### config.mk
export PLATFORM = asap7
export DESIGN_NAME = gate_sweep_ctrl
export DESIGN_NICKNAME = d
export VERILOG_FILES = /design/src/rtl/gate_sweep_ctrl.sv
export SDC_FILE = /design/constraint.sdc
export NUM_CORES = 1
export LEC_CHECK = 0
export BUFFER_PORTS_ARGS = -buffer_cell BUFx2_ASAP7_75t_R
export CORE_AREA = 1 1 10.4 10.6
export CORNER = TC
export DETAILED_ROUTE_END_ITERATION = 10
export DIE_AREA = 0 0 11.4 11.6
export HOLD_SLACK_MARGIN = 15.0
export PLACE_DENSITY = 0.74
export SETUP_SLACK_MARGIN = 15.0
export SLEW_MARGIN = 10
export SYNTH_ARGS = -nofsm -noshare
export SYNTH_HDL_FRONTEND = slang
export SYNTH_SLANG_ARGS = --single-unit
### constraint.sdc
# times in ps, capacitances in fF
create_clock -name clk -period 305 [get_ports clk]
set_clock_uncertainty 15 [all_clocks]
set_input_delay 30.5 -clock clk [delete_from_list [all_inputs] [get_ports clk]]
set_output_delay 30.5 -clock clk [all_outputs]
set_load 2 [all_outputs]
### src/rtl/gate_sweep_ctrl.sv
// Purpose : walks a 2-input gate datapath through all four input vectors and
//           compares each sampled output byte against the known-good truth table.
// Latency : start accepted at edge k -> done pulse in the cycle after edge k+4*(SETTLE+1).
// Backpressure: none; start is ignored while busy or in DONE, abort cancels a sweep.
//
// Ports:
//   clk, rst            clock, asynchronous active-high reset
//   start, abort        sweep request (IDLE only), sweep cancel (busy only)
//   gate_a, gate_b      registered vector driven into the gate datapath
//   gate_o[7:0]         gate outputs, bit0=AND ... bit7=NOT b
//   busy, done          sweep in progress, one-cycle completion pulse
//   results_valid, pass result qualifier and zero-mismatch flag
//   fail_mask, err_count, table_out   accumulated sweep results
module gate_sweep_ctrl #(
    parameter int unsigned SETTLE = 2
) (
    input  logic        clk,
    input  logic        rst,
    input  logic        start,
    input  logic        abort,
    output logic        gate_a,
    output logic        gate_b,
    input  logic [7:0]  gate_o,
    output logic        busy,
    output logic        done,
    output logic        results_valid,
    output logic        pass,
    output logic [7:0]  fail_mask,
    output logic [2:0]  err_count,
    output logic [31:0] table_out
);

    typedef enum logic [1:0] {
        S_IDLE   = 2'd0,
        S_SETTLE = 2'd1,
        S_SAMPLE = 2'd2,
        S_DONE   = 2'd3
    } state_t;

    // With SETTLE=0 the settle phase is skipped and each vector is sampled
    // in the cycle right after it is applied.
    localparam state_t     LP_FIRST  = (SETTLE == 0) ? S_SAMPLE : S_SETTLE;
    localparam logic [3:0] LP_RELOAD = (SETTLE > 0) ? 4'(SETTLE - 1) : 4'd0;

    function automatic logic [7:0] golden(input logic [1:0] v);
        logic [7:0] g;
        case (v)
            2'd0:    g = 8'hEC;
            2'd1:    g = 8'h56;
            2'd2:    g = 8'h96;
            default: g = 8'h23;
        endcase
        return g;
    endfunction

    state_t      r_state, w_state;
    logic [1:0]  r_v, w_v;
    logic [3:0]  r_cnt, w_cnt;
    logic        r_gate_a, w_gate_a;
    logic        r_gate_b, w_gate_b;
    logic        r_busy, w_busy;
    logic        r_done, w_done;
    logic        r_rv, w_rv;
    logic        r_pass, w_pass;
    logic [7:0]  r_fail, w_fail;
    logic [2:0]  r_err, w_err;
    logic [31:0] r_table, w_table;
    logic [7:0]  w_diff;
    logic [2:0]  w_err_inc;

    always_ff @(posedge clk or posedge rst) begin
        if (rst) begin
            r_state  <= S_IDLE;
            r_v      <= 2'd0;
            r_cnt    <= 4'd0;
            r_gate_a <= 1'b0;
            r_gate_b <= 1'b0;
            r_busy   <= 1'b0;
            r_done   <= 1'b0;
            r_rv     <= 1'b0;
            r_pass   <= 1'b0;
            r_fail   <= 8'd0;
            r_err    <= 3'd0;
            r_table  <= 32'd0;
        end else begin
            r_state  <= w_state;
            r_v      <= w_v;
            r_cnt    <= w_cnt;
            r_gate_a <= w_gate_a;
            r_gate_b <= w_gate_b;
            r_busy   <= w_busy;
            r_done   <= w_done;
            r_rv     <= w_rv;
            r_pass   <= w_pass;
            r_fail   <= w_fail;
            r_err    <= w_err;
            r_table  <= w_table;
        end
    end

    always_comb begin
        w_state   = r_state;
        w_v       = r_v;
        w_cnt     = r_cnt;
        w_done    = 1'b0;
        w_rv      = r_rv;
        w_pass    = r_pass;
        w_fail    = r_fail;
        w_err     = r_err;
        w_table   = r_table;
        w_diff    = gate_o ^ golden(r_v);
        w_err_inc = r_err + {2'b00, |w_diff};

        case (r_state)
            S_IDLE: begin
                if (start) begin
                    w_state = LP_FIRST;
                    w_v     = 2'd0;
                    w_cnt   = LP_RELOAD;
                    w_table = 32'd0;
                    w_fail  = 8'd0;
                    w_err   = 3'd0;
                    w_pass  = 1'b0;
                    w_rv    = 1'b0;
                end
            end
            S_SETTLE: begin
                if (abort) begin
                    w_state = S_IDLE;
                end else if (r_cnt == 4'd0) begin
                    w_state = S_SAMPLE;
                end else begin
                    w_cnt = r_cnt - 4'd1;
                end
            end
            S_SAMPLE: begin
                // abort takes priority: the vector in flight leaves no trace
                if (abort) begin
                    w_state = S_IDLE;
                end else begin
                    w_table[{r_v, 3'b000} +: 8] = gate_o;
                    w_fail = r_fail | w_diff;
                    w_err  = w_err_inc;
                    if (r_v == 2'd3) begin
                        w_state = S_DONE;
                        w_done  = 1'b1;
                        w_rv    = 1'b1;
                        w_pass  = (w_err_inc == 3'd0);
                    end else begin
                        w_v     = r_v + 2'd1;
                        w_cnt   = LP_RELOAD;
                        w_state = LP_FIRST;
                    end
                end
            end
            default: begin
                w_state = S_IDLE;
            end
        endcase

        // Gate inputs and busy follow the next state so the vector changes on
        // the same edge as v and is held for the whole dwell.
        w_busy   = (w_state == S_SETTLE) || (w_state == S_SAMPLE);
        w_gate_a = w_busy & w_v[1];
        w_gate_b = w_busy & w_v[0];
    end

    assign gate_a        = r_gate_a;
    assign gate_b        = r_gate_b;
    assign busy          = r_busy;
    assign done          = r_done;
    assign results_valid = r_rv;
    assign pass          = r_pass;
    assign fail_mask     = r_fail;
    assign err_count     = r_err;
    assign table_out     = r_table;

endmodule

==> impl_metrics.ini, run 1 <==
[route]
vias = 3302
drtPass1Iterations = 4
viasPerCell = 6.18
drt_iter0_markers = 134
drc_errors = 0
detail_route.wl_per_cell_um = 1.65
wl_um = 883
ant_nets = 0

[floorplanning]
ioPinCount = 61
row_count = 35
die_width_um = 11.4
start_util_pct = 49.4
die_h_um = 11.6
coreArea_um2 = 88.3
fp.dieArea_um2 = 132

[logic_synthesis]
synth.top_cell.area_share_pct = 49.5
synth_comb_area_leader = simple AND/OR/NAND/NOR gates
ys_seq_area_share_pct = 49.5
synthTopCellsByArea = DFFASRHQNx1 (49%), OR3x1 (9.2%), OAI21x1 (8.8%)
netlist_area_um2 = 43.7
ys_types = 28
synthXorXnorAreaFrac_pct = 3.67
synth_simple_gate_area_share_pct = 20.7
synth_area_leader_cell = DFFASRHQNx1
synth-adder-area-share_pct = 0
yosys_warnings = 1
synth_compound_area_share_pct = 16.4
avgSynthCellArea_um2 = 0.140
synthCells = 312
synth_seq_cells = 57

[critical_path]
worstSetupEndpointType = flop
critPathRequiredTime_ps = 350
r2r_setup_slack_ps = 7
critical_path_class = flop to flop
worstPathArrival_ps = 343
cpPeakStageDelay_ps = 74
path_buf_inv = 1
start_kind = flop
worst_path_max_delay_cell = DFFASRHQNx1
path_cells = BUFx6f > AND4x1 > AOI21x1 > OR3x1 > AO221x2 > AND5x1 > OR3x1
cp_max_fo = 8
crit_family = simple AND/OR/NAND/NOR gates
path_common_cell = OR3x1

[sta]
min_period_over_period_pct = 97.8
worst_pin_slew_ps = 116
finalHoldViolCount = 0
setup_violations = 0
clock.fmax_mhz = 3350
fin_crit_ps = 298
slew_violations = 0
rsz0062_at_grt = yes
slew_headroom_pct = 63.9

[layout]
ff_latch_area_um2 = 21.6
fill_cells = 503
multi_input_area_um2 = 17.9
most-common-layout-cells = BUFx2 (92), INVx1 (61), DFFASRHQNx1 (57), TIEHIx1 (57), OR3x1 (44)
diodes = 0
fin_nets = 471
drive_above_1_share_pct = 33.4
stdcell_area_um2 = 55.5
area_growth_pct = 27.1
final_common_cell = BUFx2

[pwr]
fin_total_pwr_mw = 0.499
ir_worst_vdd_uv = 2560
p_leak_nw = 42.4
p_per_area_nw_per_um2 = 8990

[cts]
insertion_delay_ps = 64
clk_path_buf_depth = 2
h-tree-depth = 3
cts_inserted_buffers = 9
cts_tree = done
cts.clk_slew.worst_paths_ps = 36
root_buffer = BUFx2
clock-sinks = 57
postCtsSetupBuffers = 0

[grt]
grt_pass1_wl_mm = 1.51
grt_remaining_overflow = 0
grt_max_degree = 58
grt_util_all_layers_pct = 8.64
first_global_vias = 3231

[place]
gp_congestion = 0.564
placed_area_um2 = 52.4
io_buffers = 60
dp_hpwl_um = 629

[outcome]
status = complete, no violations

[hold_path]
hp-class = input pin to flop

[run]
cap_violations = 0
cells by family after synthesis:
kind of cell,after synthesis
buffers and inverters,79
flip-flops,57
AO/OA/AOI/OAI,64
other,1
AND/OR/NAND/NOR,101
XOR/XNOR,10
cell type report:
class / instances / area share (%)
Tap cell: 70 / 3.68
Tie cell: 57 / 4.49
Inverter: 64 / 5.12
Timing Repair Buffer: 95 / 13.1
Clock inverter: 7 / 1.21
Clock buffer: 9 / 1.18
Sequential cell: 57 / 38.9
Multi-Input combinational cell: 175 / 32.3
flip-flops by register name, indices dropped and copies added, names as in the netlist, 2 cells and up:
register	count
err_count	3
r_cnt	4
r_state	2
fail_mask	8
r_v	2
table_out	32
power by group:
group          internal (mW)  switching [mW]
clock network         0.0426          0.0988
registers              0.153          0.0139
logic                 0.0746           0.116
what timing repair did:
item	CTS	global route
hold endpoints to repair	102	0
endpoints found under the setup margin	4	27
hold buffers	23	0
pin swaps	9	0
resized for setup	1	5
cell usage after synthesis (all sizes together):
cell / n
NAND2: 15
AND4: 3
AOI21: 3
XNOR2: 8
DFFASRHQN: 57
AND2: 9
AO21: 10
BUF: 15
OAI22: 1
INV: 64
AND5: 2
AO221: 2
AOI211: 1
OA211: 1
OA21: 11
AND3: 8
XOR2: 2
OR2: 2
AO32: 2
OAI21: 33
TIEHI: 1
NOR2: 16
OR3: 46
metal layers:
| layer | vias up | routed length [um] | global-route usage (%) |
|---|---|---|---|
| M7 | - | 0 | 0 |
| M6 | 0 | 0 | 0 |
| M5 | 0 | 32 | 2.62 |
| M4 | 39 | 79 | 2.87 |
| M3 | 191 | 446 | 17.8 |
| M2 | 1835 | 324 | 19.0 |
| M1 | 1237 | - | - |
through the flow:
stage	setup slack, ps	hold WS, ps	utilization [%]	cells	TNS, ps
floorplan	13.0	31.3	-	368	0
global placement	1.45	47.0	59.4	495	0
detailed placement	-2.43	47.2	59.4	495	-4.47
CTS	7.22	18.4	62.8	534	0
global route	-0.336	16.5	62.9	534	-0.336
finish	6.58	19.8	62.9	534	0
path summary, 6_finish.rpt:
path,depth (start not counted),to,start
setup reg to reg,7,pass,r_v[1]
hold reg to reg,1,r_cnt[3],r_cnt[3]
setup / recovery,7,pass,r_v[1]
max in group asynchronous,6,table_out[13],rst
min in group asynchronous,6,r_state[1],rst
hold / removal,5,fail_mask[5],gate_o[5]
worst register-to-register path: stages (launching register included):
cell and delay (ps):
DFFASRHQNx1 74, BUFx6f 27, AND4x1 32, AOI21x1 11
OR3x1 29, AO221x2 51, AND5x1 32, OR3x1 26
No activity file was read; power rests on OpenSTA's default activity.
==> run 2, diff against run 1 <==
--- a/config.mk
+++ b/config.mk
@@ -5,13 +5,13 @@
 export SDC_FILE = /design/constraint.sdc
 export NUM_CORES = 1
 export LEC_CHECK = 0
-export BUFFER_PORTS_ARGS = -buffer_cell BUFx2_ASAP7_75t_R
-export CORE_AREA = 1 1 10.4 10.6
+export CORE_AREA = 1 1 9.9 10.1
 export CORNER = TC
 export DETAILED_ROUTE_END_ITERATION = 10
-export DIE_AREA = 0 0 11.4 11.6
+export DIE_AREA = 0 0 10.9 11.1
+export DONT_BUFFER_PORTS = 1
 export HOLD_SLACK_MARGIN = 15.0
-export PLACE_DENSITY = 0.74
+export PLACE_DENSITY = 0.73
 export SETUP_SLACK_MARGIN = 15.0
 export SLEW_MARGIN = 10
 export SYNTH_ARGS = -nofsm -noshare
==> impl_metrics.ini, run 2 (synthesis gave the netlist of run 1 again) <==
[outcome]
status = complete, but fails checks
violations = negative setup slack

[pwr]
p_leak_nw = 39.9
ir_worst_vdd_uv = 2430
p_per_area_nw_per_um2 = 9380
fin_total_pwr_mw = 0.505

[hold_path]
hp-class = input pin to flop
hold_start = gate_o[3]

[critical_path]
r2r_setup_slack_ps = -3
rr_startpoint = r_v[1]
cp_max_fo = 8
setup.worst_path.start = r_v[1]
endpoint = pass
critPathRequiredTime_ps = 347
worstSetupEndpointType = flop
start_kind = flop
reg2regPathDepth = 7
critical_path_class = flop to flop
worstPathArrival_ps = 350
r2r-end = pass

[layout]
drive_above_1_share_pct = 28.9
multi_input_area_um2 = 18.2
fin_util_pct = 68.2
largest_reg_flops = 32
stdcell_area_um2 = 53.8
area_growth_pct = 23.2
most-common-layout-cells = INVx1 (61), DFFASRHQNx1 (57), TIEHIx1 (57)
ff_latch_area_um2 = 21.6
diodes = 0
fill_cells = 410
fin_cells = 502
final_common_cell = INVx1
fin_nets = 443

[route]
viasPerCell = 6.33
drt_iter0_markers = 81
wl_um = 900
detail_route.wl_per_cell_um = 1.79
drc_errors = 0
vias = 3180
ant_nets = 0
drtPass1Iterations = 4

[cts]
clk_path_buf_depth = 2
cts_tree = done
cts.clk_slew.worst_paths_ps = 34
cts_inserted_buffers = 9
root_buffer = BUFx2
h-tree-depth = 3
insertion_delay_ps = 62
clock-sinks = 57

[sta]
fin_crit_ps = 308
worst_pin_slew_ps = 147
timing.hold.ws_ps = 17.5
rsz0062_at_grt = yes
setup_violations = 1
min_period_over_period_pct = 101
slew_violations = 0
setup_ws_ps = -3.09
finalHoldViolCount = 0
finalSetupTns_ps = -3.09
slew_headroom_pct = 54.0
clock.fmax_mhz = 3250

[grt]
grt_max_degree = 34
grt_pass1_wl_mm = 1.48
use_m3_pct = 20.0
gr-usage-m2_pct = 20.3
use_m4_pct = 2.83
first_global_vias = 3024
grt_util_all_layers_pct = 9.53
top_usage_layer = M2
grt_remaining_overflow = 0

[floorplanning]
die_width_um = 10.9
coreArea_um2 = 78.9
ioPinCount = 61
fp.dieArea_um2 = 121
row_count = 33
start_util_pct = 55.3
die_h_um = 11.1

[place]
placed_area_um2 = 48.3
dp_hpwl_um = 619
place_ws_ps = -10.8
io_buffers = 0
dp_cells = 435
gp_congestion = 0.529

[run]
cap_violations = 0
run 2: changes by cell type in the layout (fill, tap and decap cells not counted), sizes merged:
cell / delta
BUF: -27
INV: -1
run 2: critical path, stage by stage, from the launching register on:
cell	delay, ps
DFFASRHQNx1	82
BUFx3	35
AOI21x1	11
OR3x1	29
AO21x1	22
AO221x2	48
AND5x1	33
OR3x1	27
run 2: power by group:
part | internal [mW] | switching (mW) | total [mW]
Combinational | 0.0776 | 0.118 | 0.195
Sequential | 0.153 | 0.0135 | 0.167
Clock | 0.0523 | 0.0906 | 0.143
Total | 0.283 | 0.222 | 0.505
run 2: layer usage:
metal / wire length [um] / part of all wire, %
M2: 310 / 34
M3: 466 / 52
M4: 84 / 9.3
M5: 38 / 4.2
M6: 0 / 0
M7: 0 / 0
run 2: what timing repair did:
item | in CTS | in global routing
gates cloned | 0 | 0
hold buffers | 45 | 3
setup buffers | 3 | 0
gates resized for setup | 1 | 9
hold endpoints to repair | 86 | 3
pin swaps | 8 | 6
setup endpoints to repair | 10 | 20
run 2: final cells by class:
class / instances / share of cell area (%)
tap: 66 / 3.58
sequential: 57 / 40.2
clock buffer: 10 / 1.60
multi-input combinational: 175 / 33.8
tie: 57 / 4.63
timing repair buffer: 67 / 10.1
inverter: 64 / 5.28
clock inverter: 6 / 0.921
run 2: how the worst min path moves through the flow:
| stage | endpoint | cells past startpoint |
|---|---|---|
| 2_1_floorplan | r_v[1] | 2 |
| 3_3_place_gp | results_valid | 1 |
| 3_5_place_dp | results_valid | 1 |
| 4_1_cts | table_out[21] | 5 |
| 5_1_grt | table_out[19] | 5 |
| 6_report | table_out[27] | 5 |
==> run 3, diff against run 2 <==
--- a/config.mk
+++ b/config.mk
@@ -12,6 +12,7 @@
 export DONT_BUFFER_PORTS = 1
 export HOLD_SLACK_MARGIN = 15.0
 export PLACE_DENSITY = 0.73
+export RECOVER_POWER = 25
 export SETUP_SLACK_MARGIN = 15.0
 export SLEW_MARGIN = 10
 export SYNTH_ARGS = -nofsm -noshare
==> impl_metrics.ini, run 3 (synthesis gave the netlist of run 1 again) <==
[outcome]
status = complete, but fails checks
violations = negative setup slack

[sta]
timing.hold.ws_ps = 17.5
setup_ws_ps = -3.09
min_period_over_period_pct = 101
worst_pin_slew_ps = 147
fin_crit_ps = 308
clock.fmax_mhz = 3250
slew_violations = 0
slew_headroom_pct = 54.0
setup_violations = 1
rsz0062_at_grt = yes
finalSetupTns_ps = -3.09
finalHoldViolCount = 0

[critical_path]
worstSetupEndpointType = flop
critPathRequiredTime_ps = 347
cp_max_fo = 8
start_kind = flop
worstPathArrival_ps = 350
critical_path_class = flop to flop

[layout]
stdcell_area_um2 = 53.7
largest_reg_flops = 32
drive_above_1_share_pct = 28.7
most-common-layout-cells = INVx1 (62), DFFASRHQNx1 (57), TIEHIx1 (57), BUFx2 (57), OR3x1 (46)
final_common_cell = INVx1
fin_util_pct = 68.1
fin_nets = 443
area_growth_pct = 23.0
fin_cells = 502
diodes = 0

[floorplanning]
ioPinCount = 61
die_width_um = 10.9
die_h_um = 11.1
row_count = 33
fp.dieArea_um2 = 121
start_util_pct = 55.3
coreArea_um2 = 78.9

[place]
placed_area_um2 = 48.3
io_buffers = 0
dp_cells = 435
gp_congestion = 0.529
dp_hpwl_um = 619
place_ws_ps = -10.8

[cts]
clk_path_buf_depth = 2
root_buffer = BUFx2
cts_tree = done
cts_inserted_buffers = 9
clock-sinks = 57
insertion_delay_ps = 62
cts.clk_slew.worst_paths_ps = 34
h-tree-depth = 3

[route]
drt_iter0_markers = 81
detail_route.wl_per_cell_um = 1.79
drc_errors = 0
ant_nets = 0
drtPass1Iterations = 4
vias = 3180
viasPerCell = 6.33
wl_um = 900

[hold_path]
hp-class = input pin to flop

[grt]
grt_remaining_overflow = 0
grt_util_all_layers_pct = 9.53
grt_pass1_wl_mm = 1.48
grt_max_degree = 34
first_global_vias = 3024

[run]
cap_violations = 0

[pwr]
p_per_area_nw_per_um2 = 9390
ir_worst_vdd_uv = 2430
fin_total_pwr_mw = 0.504
p_leak_nw = 39.8
==> run 3: cell types whose count changed in the layout (fill, tap and decap cells not counted) <==
cell / previous run / this run
BUFx2: 56 / 57
BUFx6f: 4 / 3
INVx2: 3 / 2
INVx1: 61 / 62
==> run 3: worst max-delay path, stage by stage (launching register included) <==
cell	delay [ps]
DFFASRHQNx1	82
BUFx3	35
AOI21x1	11
OR3x1	29
AO21x1	22
AO221x2	48
AND5x1	33
OR3x1	27
==> run 3: area by class of cell <==
class                           instances  area [um^2]
Inverter                               64         2.83
Tie cell                               57         2.49
Sequential cell                        57         21.6
Clock inverter                          6        0.496
Timing Repair Buffer                   67         5.34
Clock buffer                           10        0.860
Fill cell                             411         25.2
Tap cell                               66         1.92
Multi-Input combinational cell        175         18.2
==> run 3: what timing repair did <==
item,CTS,global route
gates resized for setup,1,9
endpoints found under the hold margin,86,3
hold buffers,45,3
setup endpoints to repair,10,20
setup buffers,3,0
pin swaps,8,6
==> run 3: worst paths after layout <==
check / from / endpoint / slack, ps / cells after the start
hold / removal: gate_o[3] / table_out[27] / 18 / 5
max in group asynchronous: rst / table_out[6] / 199 / 6
hold reg to reg: r_cnt[3] / r_cnt[3] / 48 / 1
setup reg to reg: r_v[1] / pass / -3 / 7
setup / recovery: r_v[1] / pass / -3 / 7
min in group asynchronous: rst / results_valid / 35 / 5
==> run 3: layer usage <==
metal,GRT usage [%],vias up,wire [um]
M2,20.3,1756,310
M7,0,-,0
M1,-,1181,-
M4,2.83,50,84
M6,0,0,0
M3,20.0,193,466
M5,3.41,0,38
==> run 3: power by group <==
part,switching [mW],internal (mW)
sequential,0.0135,0.153
combinational,0.117,0.0773
clock,0.0906,0.0523
total,0.221,0.283
